## src/rtl/gcd_host_if.sv

```systemverilog
// Handshake bundle between the GCD host sequencer (master) and its environment:
// request stream, result stream and the engine's start/data/done port.
interface gcd_host_if;
  logic       req_valid;
  logic       req_ready;
  logic [7:0] req_a;
  logic [7:0] req_b;
  logic       res_valid;
  logic       res_ready;
  logic [7:0] res_data;
  logic       res_timeout;
  logic       gcd_start;
  logic [7:0] gcd_data_in;
  logic [7:0] gcd_data_out;
  logic       gcd_done;

  modport master (
    input  req_valid, req_a, req_b, res_ready, gcd_data_out, gcd_done,
    output req_ready, res_valid, res_data, res_timeout, gcd_start, gcd_data_in
  );

  modport slave (
    output req_valid, req_a, req_b, res_ready, gcd_data_out, gcd_done,
    input  req_ready, res_valid, res_data, res_timeout, gcd_start, gcd_data_in
  );
endinterface

```

## src/rtl/gcd_host.sv

```systemverilog
// Host sequencer for the 8-bit GCD engine: loads A then B, waits for done under a watchdog.
// States: IDLE accept pair | LOAD_A start pulse + A | LOAD_B present B | WAIT poll done | RESP hold result
module gcd_host #(
  parameter int unsigned TIMEOUT = 255
) (
  input  logic      clk,
  input  logic      reset,
  gcd_host_if.master bus
);

  typedef enum logic [2:0] {IDLE, LOAD_A, LOAD_B, WAIT, RESP} state_t;

  localparam logic [15:0] LIMIT = 16'(TIMEOUT - 1);

  state_t      state;
  logic [7:0]  b_q;
  logic [15:0] wait_cnt;

  always_ff @(posedge clk or posedge reset) begin
    if (reset) begin
      state           <= IDLE;
      b_q             <= 8'd0;
      wait_cnt        <= 16'd0;
      bus.req_ready   <= 1'b1;
      bus.res_valid   <= 1'b0;
      bus.res_data    <= 8'd0;
      bus.res_timeout <= 1'b0;
      bus.gcd_start   <= 1'b0;
      bus.gcd_data_in <= 8'd0;
    end else begin
      case (state)
        IDLE: begin
          if (bus.req_valid && bus.req_ready) begin
            bus.req_ready <= 1'b0;
            b_q           <= bus.req_b;
            // Zero operands never reach the engine: gcd(x,0) = x, gcd(0,0) = 0.
            if (bus.req_a == 8'd0 || bus.req_b == 8'd0) begin
              bus.res_valid   <= 1'b1;
              bus.res_data    <= bus.req_a | bus.req_b;
              bus.res_timeout <= 1'b0;
              state           <= RESP;
            end else begin
              bus.gcd_start   <= 1'b1;
              bus.gcd_data_in <= bus.req_a;
              state           <= LOAD_A;
            end
          end
        end
        LOAD_A: begin
          bus.gcd_start   <= 1'b0;
          bus.gcd_data_in <= b_q;
          state           <= LOAD_B;
        end
        LOAD_B: begin
          bus.gcd_data_in <= 8'd0;
          wait_cnt        <= 16'd0;
          state           <= WAIT;
        end
        WAIT: begin
          // done is only honoured here, so a level left over from the last run is ignored.
          if (bus.gcd_done) begin
            bus.res_valid   <= 1'b1;
            bus.res_data    <= bus.gcd_data_out;
            bus.res_timeout <= 1'b0;
            state           <= RESP;
          end else if (wait_cnt == LIMIT) begin
            bus.res_valid   <= 1'b1;
            bus.res_data    <= 8'd0;
            bus.res_timeout <= 1'b1;
            state           <= RESP;
          end else begin
            wait_cnt <= wait_cnt + 16'd1;
          end
        end
        RESP: begin
          if (bus.res_ready) begin
            bus.res_valid <= 1'b0;
            bus.req_ready <= 1'b1;
            state         <= IDLE;
          end
        end
        default: begin
          state <= IDLE;
        end
      endcase
    end
  end

endmodule

```

## src/flat_wrapper.sv

```systemverilog
// flat-port wrapper written by rule: the top's interface ports become plain ports
module gcd_host_flat 
#(
  parameter int unsigned TIMEOUT = 255
)
  (clk, reset, bus_req_valid, bus_req_a, bus_req_b, bus_res_ready, bus_gcd_data_out, bus_gcd_done, bus_req_ready, bus_res_valid, bus_res_data, bus_res_timeout, bus_gcd_start, bus_gcd_data_in);
  gcd_host_if bus_i ();
  input  logic clk;
  input  logic reset;
  input wire logic [$bits(bus_i.req_valid)-1:0] bus_req_valid;
  input wire logic [$bits(bus_i.req_a)-1:0] bus_req_a;
  input wire logic [$bits(bus_i.req_b)-1:0] bus_req_b;
  input wire logic [$bits(bus_i.res_ready)-1:0] bus_res_ready;
  input wire logic [$bits(bus_i.gcd_data_out)-1:0] bus_gcd_data_out;
  input wire logic [$bits(bus_i.gcd_done)-1:0] bus_gcd_done;
  output wire logic [$bits(bus_i.req_ready)-1:0] bus_req_ready;
  output wire logic [$bits(bus_i.res_valid)-1:0] bus_res_valid;
  output wire logic [$bits(bus_i.res_data)-1:0] bus_res_data;
  output wire logic [$bits(bus_i.res_timeout)-1:0] bus_res_timeout;
  output wire logic [$bits(bus_i.gcd_start)-1:0] bus_gcd_start;
  output wire logic [$bits(bus_i.gcd_data_in)-1:0] bus_gcd_data_in;
  assign bus_i.req_valid = bus_req_valid;
  assign bus_i.req_a = bus_req_a;
  assign bus_i.req_b = bus_req_b;
  assign bus_i.res_ready = bus_res_ready;
  assign bus_i.gcd_data_out = bus_gcd_data_out;
  assign bus_i.gcd_done = bus_gcd_done;
  assign bus_req_ready = bus_i.req_ready;
  assign bus_res_valid = bus_i.res_valid;
  assign bus_res_data = bus_i.res_data;
  assign bus_res_timeout = bus_i.res_timeout;
  assign bus_gcd_start = bus_i.gcd_start;
  assign bus_gcd_data_in = bus_i.gcd_data_in;
  gcd_host #(.TIMEOUT(TIMEOUT)) u_core (.clk(clk), .reset(reset), .bus(bus_i));
endmodule
```

## config.mk

```make
export PLATFORM = ihp-sg13g2
export DESIGN_NAME = gcd_host_flat
export DESIGN_NICKNAME = d
export VERILOG_FILES = /design/src/rtl/gcd_host_if.sv /design/src/rtl/gcd_host.sv /design/src/flat_wrapper.sv
export SDC_FILE = /design/constraint.sdc
export NUM_CORES = 1
export LEC_CHECK = 0
export ABC_AREA = 0
export BUFFER_PORTS_ARGS = -buffer_cell sg13g2_buf_2
export CAP_MARGIN = 20
export CORE_MARGIN = 20
export CORE_UTILIZATION = 55
export DETAILED_ROUTE_END_ITERATION = 6
export GPL_TIMING_DRIVEN = 0
export MAX_ROUTING_LAYER = Metal4
export PLACE_DENSITY = 0.88
export SYNTH_ARGS = -nofsm -noshare
export SYNTH_HDL_FRONTEND = slang
export SYNTH_SLANG_ARGS = --single-unit
```

## constraint.sdc

```tcl
create_clock -name clk -period 1.64 [get_ports clk]
set_clock_uncertainty 0.15 [all_clocks]
set_input_delay 0.082 -clock clk [delete_from_list [all_inputs] [get_ports clk]]
set_output_delay 0.082 -clock clk [all_outputs]
set_load 0.02 [all_outputs]
```

==> impl_metrics.csv, run 1 <==
group,metric,value,unit
critical_path,critPathMaxFanout,8,
logic_synthesis,ys.flop_type,"dfrbpq_1",
logic_synthesis,syn_area,0.00425,mm2
logic_synthesis,synth_comb_area_leader,"simple AND/OR/NAND/NOR gates",
sta,post-route-period-util,97.3,%
logic_synthesis,synth_commonest_cells,"dfrbpq_1 (47), nand2_1 (26), a21oi_1 (25), mux2_1 (19), nor2_1 (16)",
sta,maxSlewHeadroom,88.1,%
routing,drc,0,
clock_network,cts_tree,"built",
grt,grt_max_degree,9,
routing,drt_wl_total,10.2,mm
logic_synthesis,synthSimpleGateAreaFrac,19.3,%
placed_design,dpl-instance-area,0.00480,mm2
critical_path,r2r_end,"u_core.wait_cnt[3]",
sta,max_freq,627,MHz
critical_path,start_kind,"register",
floorplanning,num_io_pins,49,
critical_path,worstSetupStartpoint,"u_core.state[1]",
critical_path,worstPathRequired,1.59,ns
critical_path,crit_type,"reg2reg",
power_and_ir_drop,powerDensity,733,mW/mm2
clock_network,cts_made_buffers,9,
critical_path,cp-endpoint,"u_core.wait_cnt[3]",
logic_synthesis,ys_types,28,
placed_design,placed_cells,299,
clock_network,cts_sinks,47,
logic_synthesis,synth.most_common_cell,"dfrbpq_1",
grt,grt_pass1_wl,15.5,mm
grt,antenna_found_initial,0,
flow_run,max-cap-violations,0,
sta,setup_viol,0,
clock_network,htreeDepth,3,
outcome,status,"complete, no violations",
placed_design,gp_congestion,0.606,
cells_and_area,stdcell_count,341,
floorplanning,taps,0,
floorplanning,die_w,128,um
routing,ant_nets,0,
routing,num_vias,2275,
logic_synthesis,yosysTopAreaCell,"dfrbpq_1",
power_and_ir_drop,fin_total_pwr,3.98,mW
power_and_ir_drop,ir_drop,5120,uV
logic_synthesis,yosys.area.top_type_share,54.2,%
logic_synthesis,synth_compound_area_share,11.7,%
logic_synthesis,synth-seq-area-share,54.2,%
logic_synthesis,syn-num-nets,263,
logic_synthesis,ys_top_cells_by_area,"dfrbpq_1 (54%), mux2_1 (8.1%), a21oi_1 (5.3%)",
floorplanning,die_h,128,um
clock_network,root_buffer,"buf_4",
sta,drv_fanout,0,
placed_design,hpwl,6.94,mm
cells_and_area,layout.nets,371,
sta,finalMaxSlewViolations,0,
placed_design,port_buffers,47,
logic_synthesis,yosysWarnings,1,
cells_and_area,fin_area,0.00543,mm2
hold_path,hp-class,"in2reg",
cells_and_area,drive_above_1_share,21.7,%
grt,grtUsageTotal,12.0,%
cells_and_area,antenna_cells,0,
critical_path,endpoint_kind,"register",
logic_synthesis,synth_mux_area_share,8.12,%
grt,grt_overflow,0,
cells_and_area,final_util,74.8,%
clock_network,clockBufferDepth,2,
sta,tightestPinTransition,0.297,ns
clock_network,clock_latency,0.23,ns
floorplanning,coreArea,0.00726,mm2
floorplanning,dieArea,0.0163,mm2
routing,wl_per_cell,29.9,um
sta,period_needed,1.60,ns
critical_path,cp.arrival,1.55,ns
logic_synthesis,synth_area_per_cell,18.1,um2
floorplanning,floorplan.initialDensity,58.4,%
routing,drt_iter0_drc,125,
power_and_ir_drop,leakagePower,161,nW
routing,vias_per_cell,6.67,
cells_and_area,area_delta_synth_final,27.9,%
critical_path,crit-reg2reg-launch,"u_core.state[1]",
floorplanning,num_rows,22,
sta,rsz0062_at_grt,"no",
critical_path,reg2reg_depth,12,
critical_path,r2r_slack,0.04,ns
grt,grt_pass1_vias,2264,
logic_synthesis,synthCells,234,
sta,finalHoldViolCount,0,
routing,firstDrtPassIters,4,
clock_network,clk_pin_slew,0.05,ns
logic_synthesis,ys_ff_latch,47,
logic_synthesis,synth_xor_area_share,2.05,%
final cells by class:
cell class	count	area [um2]
sequential	47	2310
fill	286	1830
multi-input combinational	167	1750
timing repair buffer	98	1070
clock buffer	9	131
buffer	11	127
inverter	8	43.5
clock inverter	1	5.44
power by group:
group          internal [mW]  switching, mW  total (mW)
clock                  0.204          0.255       0.459
sequential              2.04          0.164        2.20
combinational          0.635          0.685        1.32
kinds of logic after synthesis:
| group | after synthesis |
|---|---|
| xor+xnor | 6 |
| compound gates | 51 |
| flops | 47 |
| mux | 19 |
| simple gates | 91 |
| buf+inv | 20 |
repair_timing:
action,in CTS,in global routing
setup buffers,3,10
pin swaps,3,4
gates resized for setup,17,3
hold buffers,19,1
endpoints found under the setup margin,26,13
endpoints found under the hold margin,21,1
cell usage in the layout (no fill, tap or decap), types with 2 or more instances in the layout:
cell	count
dfrbpq_1	44
a21o_1	4
xor2_1	6
buf_1	30
and2_1	5
nand2_1	26
buf_8	6
buf_2	48
dlygate4sd3_1	20
buf_4	14
nor4_1	7
inv_1	9
o21ai_1	11
and4_1	3
mux2_1	19
or3_1	5
dfrbpq_2	3
a21oi_1	25
nor3_1	5
a22oi_1	11
nand4_1	5
nand3_1	10
or2_1	2
nand2b_1	2
nor2_1	16
registers in the layout (all words and copies together) (netlist names), 3 cells and up:
name                    cells
u_core.b_q                  8
u_core.bus.gcd_data_in      8
u_core.bus.res_data         8
u_core.state                3
u_core.wait_cnt            16
layer usage:
layer	share of wire [%]	GRT usage, %	routed length (um)	vias to the layer above
Metal5	0	-	0	-
Metal1	-	-	-	1087
Metal4	8.8	0.993	898	0
Metal3	37	11.6	3830	127
Metal2	54	23.7	5480	1061
worst max-delay path: stages (launching register included):
cell and delay, ns:
dfrbpq_2 0.21, buf_8 0.08, nand3b_1 0.09, buf_4 0.10, buf_8 0.08, or2_1 0.11, a21o_1 0.11, buf_4 0.08
buf_8 0.08, buf_4 0.08, buf_8 0.08, o21ai_1 0.11, a21oi_1 0.10
worst min path at each step:
stage | cells past startpoint | endpoint | startpoint | slack (ns)
detailed placement | 2 | u_core.bus.gcd_data_in[4] | u_core.bus.gcd_data_in[4] | 0.12
global placement | 2 | u_core.state[2] | bus_res_ready | 0.1
CTS | 4 | u_core.bus.res_data[2] | bus_gcd_data_out[2] | 0.00002
floorplan | 1 | u_core.state[2] | bus_res_ready | 0.01
finish | 4 | u_core.bus.res_data[0] | bus_gcd_data_out[0] | 0.03
global route | 4 | u_core.bus.res_data[0] | bus_gcd_data_out[0] | 0.008
stage by stage:
step	hold WS [ns]	TNS [ns]	worst slack, ns
after global placement	0.0996	0	0.0328
after global routing	0.00786	0	0.00144
after detailed placement	0.124	-7.12	-0.473
after CTS	0.0000157	0	0.0238
final	0.0303	0	0.0440
after floorplan	0.0131	0	0.353
Power figures use the tool's default switching activity.
==> inputs of run 2 (changes only) <==
Settings changed: PLACE_DENSITY 0.88 to 0.83.
==> impl_metrics.csv, run 2 (same netlist as run 1, synthesis figures left out) <==
group,metric,value,unit
power_and_ir_drop,ir_drop,10900,uV
sta,drv_fanout,0,
placed_design,port_buffers,47,
placed_design,gp_congestion,0.603,
cells_and_area,layout_common_cells,"buf_2 (49), dfrbpq_1 (45), buf_1 (27)",
grt,grt_max_degree,9,
routing,vias_per_cell,6.53,
critical_path,cp.arrival,1.60,ns
cells_and_area,area_delta_synth_final,27.8,%
cells_and_area,drive_above_1_share,22.7,%
sta,tightestPinTransition,0.246,ns
sta,period_needed,1.63,ns
critical_path,r2r_slack,0.005,ns
floorplanning,die_h,128,um
power_and_ir_drop,comb_power_share,33.1,%
placed_design,dpl-instance-area,0.00480,mm2
critical_path,crit-reg2reg-launch,"u_core.state[2]",
floorplanning,floorplan.initialDensity,58.4,%
cells_and_area,layout.nets,369,
routing,wl_per_cell,28.6,um
critical_path,worstPathRequired,1.60,ns
routing,wl_metal2,5.11,mm
clock_network,clk_pin_slew,0.05,ns
cells_and_area,stdcell_count,339,
clock_network,cts_sinks,47,
grt,grtUsageTotal,11.6,%
routing,drt_iter0_drc,142,
routing,ant_nets,0,
cells_and_area,multi_input_area,0.00177,mm2
critical_path,reg2reg_depth,10,
cells_and_area,fin_area,0.00543,mm2
cells_and_area,final_common_cell,"buf_2",
grt,grt_overflow,0,
critical_path,critical-path-top-delay-family,"buffers and inverters",
power_and_ir_drop,leakagePower,160,nW
hold_path,whs_path_depth,4,
clock_network,root_buffer,"buf_4",
power_and_ir_drop,powerDensity,727,mW/mm2
critical_path,start_kind,"register",
routing,drt_wl_total,9.71,mm
critical_path,cpMaxStageDelayCell,"dfrbpq_1",
clock_network,cts_tree,"built",
floorplanning,dieArea,0.0163,mm2
floorplanning,num_rows,22,
sta,post-route-period-util,99.7,%
power_and_ir_drop,clockPowerShare,11.3,%
routing,dr_wl_metal4,723,um
critical_path,critPathMaxStageDelay,0.25,ns
clock_network,clock_latency,0.23,ns
floorplanning,num_io_pins,49,
outcome,status,"complete, no violations",
clock_network,clockBufferDepth,2,
routing,num_vias,2214,
routing,wl_metal3,3.88,mm
power_and_ir_drop,fin_total_pwr,3.95,mW
placed_design,placed_cells,299,
cells_and_area,antenna_cells,0,
grt,antenna_found_initial,0,
sta,setup_viol,0,
routing,drc,0,
critical_path,r2r_end,"u_core.bus.res_data[3]",
power_and_ir_drop,power.internal,2.87,mW
cells_and_area,seqCellArea,0.00231,mm2
flow_run,max-cap-violations,0,
placed_design,hpwl,6.59,mm
hold_path,worstHoldStart,"bus_gcd_data_out[2]",
cells_and_area,fillers,295,
sta,finalMaxSlewViolations,0,
cells_and_area,top_register,"u_core.wait_cnt",
hold_path,whs_endpoint,"u_core.bus.res_data[2]",
clock_network,htreeDepth,3,
sta,maxSlewHeadroom,90.2,%
clock_network,cts_made_buffers,9,
critical_path,path_cells,"inv_1, nand4_1, buf_4, buf_4, o21ai_1, buf_2, nand2_2, buf_8, buf_8, mux2_1",
floorplanning,die_w,128,um
cells_and_area,final_util,74.7,%
sta,max_freq,612,MHz
critical_path,critPathMaxFanout,8,
critical_path,critPathBufInv,6,
critical_path,crit_type,"reg2reg",
power_and_ir_drop,switching_share,27.3,%
floorplanning,coreArea,0.00726,mm2
floorplanning,taps,0,
routing,firstDrtPassIters,4,
cells_and_area,largest_reg_flops,16,
grt,grt_pass1_vias,2236,
sta,finalHoldViolCount,0,
power_and_ir_drop,seq_power_share,55.6,%
hold_path,hp-class,"in2reg",
power_and_ir_drop,net-switching-power,1.08,mW
critical_path,endpoint_kind,"register",
grt,grt_pass1_wl,14.8,mm
## run 2: area by class of cell
class	instances	area share, %
Multi-Input combinational cell	167	32.6
Clock inverter	1	0.100
Timing Repair Buffer	96	19.3
Clock buffer	9	2.41
Buffer	11	2.34
Inverter	8	0.802
Sequential cell	47	42.5
## run 2: timing repair
action	4_1_cts	5_1_grt
pin swaps	1	6
hold buffers	20	0
resized for setup	15	6
cloned	0	0
endpoints found under the setup margin	24	17
setup buffers	7	4
hold endpoints to repair	22	0
## run 2: how the worst max path moves through the flow
stage / startpoint / to / cells after the start
2_1_floorplan: u_core.state[1] / u_core.bus.res_data[0] / 9
3_3_place_gp: reset / u_core.bus.gcd_data_in[5] / 2
3_5_place_dp: u_core.state[1] / u_core.bus.res_data[3] / 13
4_1_cts: u_core.state[1] / u_core.bus.res_data[3] / 13
5_1_grt: u_core.state[2] / u_core.bus.res_data[3] / 10
6_report: u_core.state[2] / u_core.bus.res_data[3] / 10
## run 2: metal layers
metal   up-vias  GRT usage [%]  share of wire (%)
Metal1     1082              -                  -
Metal2     1041           22.8                 53
Metal3       91           11.5                 40
Metal4        0          0.526                7.4
Metal5        -              -                  0
## run 2: worst reg2reg max path: cells and delay by family, from the launching register on
kind	cells	stage delay, ns
buf+inv	6	0.62
compound gates	1	0.14
flops	1	0.25
simple gates	2	0.22
mux	1	0.14
## run 2: power groups by stage
| stage | clock [mW] | sequential, mW | combinational, mW |
|---|---|---|---|
| 3_3_place_gp | 0 | 2.18 | 1.07 |
| 3_5_place_dp | 0 | 2.20 | 1.13 |
| 5_1_grt | 0.501 | 2.21 | 1.41 |
| 4_1_cts | 0.452 | 2.18 | 1.27 |
| 2_1_floorplan | 0 | 2.26 | 0.678 |
| 6_report | 0.446 | 2.19 | 1.31 |
## run 2: metrics by stage
stage,setup slack (ns),hold WS (ns),setup TNS [ns]
after floorplan,0.353,0.0131,0
after global placement,0.0290,0.101,0
after detailed placement,-0.456,0.100,-6.74
after CTS,0.000247,0.00604,0
after global routing,-0.0791,0.00322,-0.568
final,0.00512,0.0119,0
